--- src/rtl/ram_wc_pkg.sv ---
// Shared constants, FSM encoding and row-pointer sizing for the C-matrix row store.
package ram_wc_pkg;

  localparam int ELEM_W    = 32;
  localparam int ROW_ELEMS = 33;
  localparam int DEPTH     = 33;
  localparam int ROW_W     = ELEM_W * ROW_ELEMS;

  typedef enum logic [1:0] {
    IDLE  = 2'd0,
    WRITE = 2'd1,
    DONE  = 2'd2,
    FULL  = 2'd3
  } state_t;

  // Pointer must be able to hold DEPTH itself so "all rows written" is representable.
  function automatic int ptr_width(input int depth);
    return $clog2(depth + 1);
  endfunction

  localparam int PTR_W = ptr_width(DEPTH);

endpackage

--- src/rtl/ram_write_controller_c_row_mem.sv ---
// Row-wide, write-only memory for the corrected C matrix; readers reach it hierarchically.
module c_row_mem
  import ram_wc_pkg::*;
#(
  parameter int W  = ROW_W,
  parameter int D  = DEPTH,
  parameter int AW = PTR_W
) (
  input  logic          clk,
  input  logic          we,
  input  logic [AW-1:0] waddr,
  input  logic [W-1:0]  wdata
);

  (* keep = "true" *) logic [W-1:0] mem [D];

  // Single synchronous write port; contents intentionally survive reset.
  always_ff @(posedge clk) begin
    if (we) begin
      mem[waddr] <= wdata;
    end
  end

endmodule

--- src/rtl/ram_write_controller.sv ---
// Accepts one corrected row per store_C rising edge, writes it to the row RAM and
// acknowledges it for one cycle; finish rewinds the row pointer.
module ram_write_controller
  import ram_wc_pkg::*;
(
  input  logic             clk,
  input  logic             rst_n,
  input  logic             store_C,
  input  logic             finish,
  input  logic [ROW_W-1:0] dataCf_out,
  output logic             store_C_ready
);

  localparam logic [PTR_W-1:0] LAST_ROW = PTR_W'(DEPTH - 1);

  state_t           state;
  state_t           next_state;
  logic             store_C_q;
  logic             req;
  logic [ROW_W-1:0] row_buf;
  logic [PTR_W-1:0] row_ptr;
  logic             we;
  logic             latch;
  logic             ack_next;

  assign req = store_C & ~store_C_q;

  // State register.
  always_ff @(posedge clk or negedge rst_n) begin
    if (!rst_n) begin
      state <= IDLE;
    end else begin
      state <= next_state;
    end
  end

  // Next-state logic; finish overrides every state.
  always_comb begin
    next_state = state;
    if (finish) begin
      next_state = IDLE;
    end else begin
      case (state)
        IDLE:    next_state = req ? WRITE : IDLE;
        WRITE:   next_state = (row_ptr == LAST_ROW) ? FULL : DONE;
        DONE:    next_state = IDLE;
        FULL:    next_state = FULL;
        default: next_state = IDLE;
      endcase
    end
  end

  // Output decode: latch strobe, RAM write enable and next acknowledge value.
  always_comb begin
    latch    = 1'b0;
    we       = 1'b0;
    ack_next = 1'b0;
    case (state)
      IDLE: begin
        latch = req & ~finish;
      end
      WRITE: begin
        we       = ~finish;
        ack_next = ~finish;
      end
      DONE:    ack_next = 1'b0;
      FULL:    ack_next = 1'b0;
      default: ack_next = 1'b0;
    endcase
  end

  // Edge-detect history, row latch, row pointer and registered acknowledge.
  always_ff @(posedge clk or negedge rst_n) begin
    if (!rst_n) begin
      store_C_q     <= 1'b0;
      row_buf       <= {ROW_W{1'b0}};
      row_ptr       <= {PTR_W{1'b0}};
      store_C_ready <= 1'b0;
    end else begin
      store_C_q     <= store_C;
      store_C_ready <= ack_next;
      if (latch) begin
        row_buf <= dataCf_out;
      end else begin
        row_buf <= row_buf;
      end
      if (finish) begin
        row_ptr <= {PTR_W{1'b0}};
      end else if (we) begin
        row_ptr <= row_ptr + PTR_W'(1);
      end else begin
        row_ptr <= row_ptr;
      end
    end
  end

  c_row_mem #(
    .W  (ROW_W),
    .D  (DEPTH),
    .AW (PTR_W)
  ) u_mem (
    .clk   (clk),
    .we    (we),
    .waddr (row_ptr),
    .wdata (row_buf)
  );

endmodule

--- config.mk ---
export PLATFORM = ihp-sg13g2
export DESIGN_NAME = ram_write_controller
export DESIGN_NICKNAME = d
export VERILOG_FILES = /design/src/rtl/ram_wc_pkg.sv /design/src/rtl/ram_write_controller_c_row_mem.sv /design/src/rtl/ram_write_controller.sv
export SDC_FILE = /design/constraint.sdc
export NUM_CORES = 1
export LEC_CHECK = 0
export BUFFER_PORTS_ARGS = -buffer_cell sg13g2_buf_2
export CAP_MARGIN = 20
export CORE_AREA = 35 35 328 331
export CTS_CLUSTER_SIZE = 4
export DETAILED_ROUTE_END_ITERATION = 6
export DIE_AREA = 0 0 363 366
export SETUP_SLACK_MARGIN = 0.4
export SYNTH_ARGS = -nofsm -noshare
export SYNTH_HDL_FRONTEND = slang
export SYNTH_HIERARCHICAL = 1
export SYNTH_SLANG_ARGS = --single-unit
--- constraint.sdc ---
create_clock -name clk -period 1 [get_ports clk]
set_input_delay 0.1 -clock clk [delete_from_list [all_inputs] [get_ports clk]]
set_output_delay 0.1 -clock clk [all_outputs]
set_load 0.005 [all_outputs]
==> results of run 1 <==
-- cells in the final DEF (no fill, tap or decap) --
master / instances
nor2_2: 2
buf_8: 1
nor2b_1: 5
mux2_1: 3
buf_2: 5
a21oi_1: 3
nor2b_2: 1
nor3_2: 3
nand3b_1: 1
buf_1: 12
xnor2_1: 2
nand4_1: 2
and2_1: 1
inv_1: 3
nor4_2: 1
buf_16: 3
buf_4: 1
nor2_1: 6
dfrbpq_1: 6
dfrbpq_2: 4
o21ai_1: 1
nand2_1: 1
-- cell usage after synthesis (all sizes together) --
cell | count | area share
mux2 | 3 | 0.064
nor3 | 3 | 0.032
nor2 | 8 | 0.069
o21ai | 1 | 0.011
inv | 3 | 0.019
buf | 1 | 0.0086
nor2b | 6 | 0.064
and2 | 1 | 0.011
nor4 | 1 | 0.026
nand4 | 2 | 0.026
dfrbpq | 10 | 0.58
a21oi | 3 | 0.032
xnor2 | 2 | 0.034
nand3b | 1 | 0.015
nand2 | 1 | 0.0086
-- logic make-up after synthesis --
logic type / count (synthesis) / synth area share
simple gates: 23 / 0.251
flops: 10 / 0.579
compound gates: 4 / 0.0429
buf+inv: 4 / 0.0279
mux: 3 / 0.0644
xor+xnor: 2 / 0.0343
-- per-stage QoR --
| stage | cells | util | setup slack [ps] |
|---|---|---|---|
| finish | 67 | 0.0139 | 168 |
| global route | 67 | 0.0139 | 124 |
| CTS | 66 | 0.0136 | 183 |
| detailed placement | 52 | 0.0106 | 121 |
| global placement | 52 | 0.0106 | 153 |
| floorplan | 46 | - | 172 |
-- cell type report --
type | instances | area share
sequential | 10 | 0.420
timing repair buffer | 19 | 0.144
clock buffer | 3 | 0.115
inverter | 3 | 0.0138
multi-input combinational | 32 | 0.308
-- critical path, stage by stage (launching register included) --
cell      delay (ps)
dfrbpq_2         180
nand3b_1         100
buf_4            100
buf_1             80
nor3_2            90
mux2_1           180
-- state kept, by name, indices dropped and copies added, names as in the netlist --
register,count
row_ptr,6
state,2
store_C_q,1
store_C_ready,1
-- per-layer routing --
layer | global-route usage | routed length [um]
Metal3 | 0.00534 | 874
Metal4 | 0 | 10
Metal5 | 0 | 0
Metal2 | 0.00357 | 832
-- path summary, 6_finish.rpt --
check,start,endpoint,slack (ps),depth (start not counted)
worst max-delay path,state[1],row_ptr[4],170,5
worst min-delay path,store_C,store_C_q,70,1
worst max register to register,state[1],row_ptr[4],170,5
worst min register to register,row_ptr[5],state[0],320,2
max in group asynchronous,rst_n,row_ptr[3],590,2
min in group asynchronous,rst_n,row_ptr[0],200,1
-- where the power goes --
group          total (mW)  switching [mW]  internal, mW
registers           0.556         0.00262         0.553
logic              0.0404          0.0211        0.0194
clock network       0.555           0.115         0.435
-- repair_timing --
item | in CTS | in global routing
hold buffers | 0 | 0
gates resized for setup | 7 | 3
setup endpoints to repair | 8 | 9
pin swaps | 5 | 4
endpoints found under the hold margin | 0 | 0
setup buffers | 11 | 1
==> results.toml, run 1 <==
[drt]
drc_errors = 0
vias = 365
ant_nets = 0
vias_per_cell = 5.45
drt_iter0_drc = 9
drt-total-wl_mm = 1.72
drt_first_pass_iters = 4
wl_per_cell_um = 25.6

[worst_setup_path]
required_ps = 1000
crit_fanout = 4
crit_arrival_ps = 840
path_class = "register to register"
critPathLaunchType = "register"
endpoint_kind = "register"

[clocking]
numCtsBuffers = 3
cts_tree = "done"
clk_path_buf_depth = 2
clockRootBuffer = "buf_16"
clock_latency_ps = 120
cts.clk_slew.worst_paths_ps = 20
clock_sinks = 10
h-tree-depth = 1

[sta]
rsz0062_at_grt = "yes"
fin_crit_sh = 0.832
hold_viol_final = 0
drv_slew = 0
fin_hold_ws_ps = 72.9
fanout_violations = 0
fmax_mhz = 1200
slew_headroom = 0.942
worstMarginPinSlew_ps = 146
setup_viol_count_final = 0
period_needed_ps = 832
fin_skew_ps = 0.543
final.setup.tns_ps = 0

[run_status]
status = "finished clean"

[power_and_ir_drop]
ir_drop_uv = 7400
p_leak_nw = 5240
cellPowerDensity_nw_per_um2 = 972
power_mw = 1.15

[synth]
syn_nets = 1106
netlist_area_um2 = 846
yosysSeqAreaShare = 0.579
synthCells = 46
synth_warnings = 3
synth_seq_cells = 10
postSynthAreaPerCell_um2 = 18.4
ys_types = 15

[placed_design]
dp_hpwl_mm = 1.29
port-buffer-count = 4
gp_congestion = 0.458
place_area_um2 = 907

[min_path]
min_path_type = "primary input to register"

[finish]
seq_area_um2 = 497
nFillCells = 6723
fin_area_um2 = 1180
area_growth_pct = 40.1
multi_input_area_um2 = 365
drive_above_1_share = 0.313
nNetsFinal = 1129
antennaDiodeCount = 0

[global_route]
grt_pass1_wl_mm = 2.66
grt_max_degree = 9
grt_usage = 0.00228
grt.overflow.total = 0
grt_pass1_vias = 395
antenna_found_initial = 0

[floorplan]
io_pins = 1061
fp.dieW_um = 363
initial_core_util = 0.00992
num_tap_cells = 0
die-area_um2 = 133000
num_rows = 77
die_h_um = 366
core_um2 = 85200

[run]
drv_cap = 0
Power figures use the tool's default switching activity.
==> inputs of run 2 (changes only) <==
- clock period: 1 -> 0.85 ns (I/O delays scaled with it)
==> results.toml, run 2 (same netlist as run 1, synthesis figures left out) <==
[run_status]
status = "finished clean"

[power_and_ir_drop]
p_leak_nw = 5240
cellPowerDensity_nw_per_um2 = 1180
power_mw = 1.38
ir_drop_uv = 6010

[finish]
drive_above_1_share = 0.419
top_register = "row_ptr"
largest_reg_flops = 6
fin_area_um2 = 1170
multi_input_area_um2 = 379
post-route-util = 0.0137
nNetsFinal = 1123
reg.largest.list = "row_ptr x6, state x2"
nFillCells = 6712
area_growth_pct = 38.0
seq_area_um2 = 495
final_cell_mix = "7 x buf_2, 7 x dfrbpq_1, 6 x nor2_1"
antennaDiodeCount = 0

[clocking]
clk_path_buf_depth = 2
postCtsHoldBufs = 0
clockRootBuffer = "buf_16"
cts.clk_slew.worst_paths_ps = 20
clock_latency_ps = 120
numCtsBuffers = 3
clock_sinks = 10
h-tree-depth = 1
cts_tree = "done"

[worst_setup_path]
slowest_delay_ps = 180
r2r_cells = 4
crit_fanout = 4
crit_slowest_cell = "mux2_1"
worst_r2r_endpoint = "row_ptr[5]"
cpLargestDelayFamily = "simple AND/OR/NAND/NOR gates"
endpoint_kind = "register"
r2r_start = "state[1]"
reg2reg_slack_ps = 60
critPathLaunchType = "register"
crit_arrival_ps = 800
path_cells = "nand3b_1 > buf_4 > nor4_2 > mux2_1"
path_class = "register to register"
crit_buf_inv = 1
required_ps = 860

[floorplan]
die_h_um = 366
core_um2 = 85200
num_rows = 77
die-area_um2 = 133000
io_pins = 1061
fp.dieW_um = 363
initial_core_util = 0.00992
num_tap_cells = 0

[drt]
dr_wl_metal4_um = 16
wl_metal3_um = 916
wl_metal2_um = 785
drt-total-wl_mm = 1.72
ant_nets = 0
vias_per_cell = 5.65
vias = 350
drt_iter0_drc = 8
drc_errors = 0
drt_first_pass_iters = 2
wl_per_cell_um = 27.7

[global_route]
grt_pass1_vias = 356
antenna_found_initial = 0
grt.overflow.total = 0
grt_max_degree = 8
grt_usage = 0.00224
grt_pass1_wl_mm = 2.54

[sta]
slew_headroom = 0.942
fin_skew_ps = 0.532
drv_slew = 0
worstMarginPinSlew_ps = 146
rsz0062_at_grt = "yes"
period_needed_ps = 792
fin_crit_sh = 0.932
hold_viol_final = 0
fanout_violations = 0
fmax_mhz = 1260
setup_viol_count_final = 0

[placed_design]
place_area_um2 = 929
gp_congestion = 0.458
dp_hpwl_mm = 1.30
port-buffer-count = 4

[run]
drv_cap = 0

[min_path]
min_path_cells = 1
min_path_type = "primary input to register"
min_to = "store_C_q"
hp-start = "store_C"
run 2: through the flow:
step | hold slack, ps | TNS, ps | setup WS, ps | std cells
floorplan | 117 | 0 | 22.5 | 46
CTS | 20.3 | 0 | 75.0 | 62
global placement | 184 | 0 | 15.4 | 55
global route | 34.8 | -5.90 | -5.90 | 62
finish | 57.3 | 0 | 58.1 | 62
detailed placement | 185 | -20.7 | -20.7 | 55
run 2: how the worst max path moves through the flow:
stage          slack (ps)  cells after the start    endpoint     start
6_report               60                      4  row_ptr[5]  state[1]
5_1_grt                -6                      4  row_ptr[5]  state[1]
4_1_cts                70                      4  row_ptr[5]  state[1]
3_5_place_dp          -20                      3  row_ptr[3]  state[0]
3_3_place_gp           20                      3  row_ptr[5]  state[0]
2_1_floorplan          20                      3  row_ptr[3]  state[1]
run 2: final cells by class:
type / instances / area share
Timing Repair Buffer: 13 / 0.112
Clock buffer: 4 / 0.123
Sequential cell: 10 / 0.425
Inverter: 3 / 0.0156
Multi-Input combinational cell: 32 / 0.325
run 2: per-layer routing:
metal / up-vias / GRT usage / share of wire
Metal4: 0 / 0 / 0.0093
Metal2: 155 / 0.00363 / 0.46
Metal1: 193 / - / -
Metal5: - / 0 / 0
Metal3: 2 / 0.00511 / 0.53
run 2: report_power, final:
group,switching [mW],internal (mW)
Sequential,0.00289,0.650
Clock,0.148,0.526
Combinational,0.0254,0.0242
Total,0.176,1.20
run 2: timing repair:
action / 4_1_cts / 5_1_grt
setup endpoints to repair: 9 / 10
setup buffers: 3 / 0
pin swaps: 2 / 2
gates resized for setup: 6 / 9
==> inputs of run 3 (changes only) <==
==> constraint.sdc (replaced) <==
create_clock -name clk -period 0.85 [get_ports clk]
set_input_delay 0.1275 -clock clk [delete_from_list [all_inputs] [get_ports clk]]
set_output_delay 0.1275 -clock clk [all_outputs]
set_load 0.005 [all_outputs]
==> results.toml, run 3 (same netlist as run 1, synthesis figures left out) <==
[worst_setup_path]
crit_slowest_cell = "dfrbpq_2"
crit_fanout = 4
r2r_cells = 4
cpLargestDelayFamily = "simple AND/OR/NAND/NOR gates"
cp.depth = 4
crit_arrival_ps = 810
path_class = "register to register"
reg2reg_slack_ps = 40
endpoint_kind = "register"
required_ps = 860
path_cells = "nand3b_1 > buf_4 > nor4_2 > mux2_1"
critPathLaunchType = "register"
slowest_delay_ps = 190
crit_buf_inv = 1

[sta]
slew_headroom = 0.943
worstMarginPinSlew_ps = 143
final.setup.tns_ps = 0
fmax_mhz = 1240
fanout_violations = 0
fin_crit_sh = 0.950
hold_viol_final = 0
drv_slew = 0
layout_setup_ws_ps = 42.2
fin_skew_ps = 0.343
rsz0062_at_grt = "yes"
setup_viol_count_final = 0
period_needed_ps = 808

[drt]
ant_nets = 0
dr_wl_metal4_um = 0
highest_layer = "Metal3"
drt_first_pass_iters = 2
vias_per_cell = 5.68
wl_metal3_um = 912
drt_iter0_drc = 18
wl_metal2_um = 766
drc_errors = 0
wl_per_cell_um = 27.1
vias = 352
drt-total-wl_mm = 1.68

[power_and_ir_drop]
p_sw_frac = 0.130
cellInternalPower_mw = 1.20
power_mw = 1.38
ir_drop_uv = 9330
p_comb_frac = 0.031
pwr-share-clk = 0.496
seq_power_share = 0.473
p_leak_nw = 5240
p_sw_uw = 180
cellPowerDensity_nw_per_um2 = 1230

[run_status]
status = "finished clean"

[min_path]
min_path_cells = 1
min_path_type = "primary input to register"

[floorplan]
fp.dieW_um = 363
core_um2 = 85200
initial_core_util = 0.00992
num_rows = 77
die_h_um = 366
io_pins = 1061
num_tap_cells = 0
die-area_um2 = 133000

[finish]
largest_reg_flops = 6
nNetsFinal = 1123
fin_area_um2 = 1120
drive_above_1_share = 0.306
antennaDiodeCount = 0
nFillCells = 6720
reg.largest.list = "row_ptr x6, state x2"
final_cell_mix = "8 x nor2_1, 8 x dfrbpq_1, 7 x buf_2"
area_growth_pct = 33.0
top_register = "row_ptr"

[clocking]
cts.clk_slew.worst_paths_ps = 20
h-tree-depth = 1
postCtsHoldBufs = 0
clock_latency_ps = 120
clk_path_buf_depth = 2
clock_sinks = 10
clockRootBuffer = "buf_16"
cts_tree = "done"
numCtsBuffers = 3

[placed_design]
dp_hpwl_mm = 1.27
gp_congestion = 0.458
port-buffer-count = 4
place_ws_ps = 7.09
place_area_um2 = 922

[global_route]
grt_pass1_vias = 365
grt.overflow.total = 0
antenna_found_initial = 0
grt_pass1_wl_mm = 2.51
grt_usage = 0.00223
grt_max_degree = 8

[run]
drv_cap = 0
-- run 3: cell types whose count changed in the layout (fill, tap and decap cells not counted), moves of 2 or more --
cell | previous run | this run
a21oi_1 | 1 | 3
a21oi_2 | 2 | 0
nor2_1 | 6 | 8
nor2_2 | 2 | 0
-- run 3: worst reg2reg max path, delay by kind of cell, from the launching register on --
kind                   cells  stage delay, ps
and+or+nand+nor            2             210
DFF                        1             190
muxes                      1             180
buffers and inverters      1             110
-- run 3: repair_timing --
| item | 4_1_cts | 5_1_grt |
|---|---|---|
| pin swaps | 1 | 4 |
| resized for setup | 1 | 6 |
| setup endpoints to repair | 9 | 10 |
| setup buffers | 2 | 2 |
-- run 3: area by class of cell --
| cell class | count | area (um^2) | area share |
|---|---|---|---|
| repair buffers | 13 | 114 | 0.102 |
| flip-flops and latches | 10 | 494 | 0.439 |
| clock buffers | 4 | 143 | 0.127 |
| inverters | 3 | 16.3 | 0.0145 |
| multi-input cells | 32 | 357 | 0.318 |
-- run 3: final timing paths --
path                               start    endpoint
worst min register to register  state[0]    state[0]
min in group asynchronous          rst_n  row_ptr[0]
max in group asynchronous          rst_n  row_ptr[2]
worst min-delay path             store_C   store_C_q
worst max register to register  state[0]  row_ptr[5]
worst max-delay path            state[0]  row_ptr[5]
-- run 3: power by group through the flow --
stage | registers (mW) | logic [mW] | clock network (mW)
floorplan | 0.659 | 0.0165 | 0
global placement | 0.658 | 0.0357 | 0
detailed placement | 0.658 | 0.0363 | 0
CTS | 0.653 | 0.0384 | 0.687
global route | 0.654 | 0.0478 | 0.706
finish | 0.653 | 0.0429 | 0.685
-- run 3: layer usage --
layer	vias to the layer above	global-route usage
Metal1	195	-
Metal2	157	0.00338
Metal3	0	0.00529
Metal4	0	0
Metal5	-	0
-- run 3: stage by stage --
| stage | hold WS (ps) | utilization | instances |
|---|---|---|---|
| 3_5_place_dp | 228 | 0.0108 | 54 |
| 6_report | 97.8 | 0.0132 | 62 |
| 5_1_grt | 75.8 | 0.0132 | 62 |
| 3_3_place_gp | 226 | 0.0108 | 54 |
| 4_1_cts | 62.6 | 0.0128 | 60 |
| 2_1_floorplan | 160 | - | 46 |
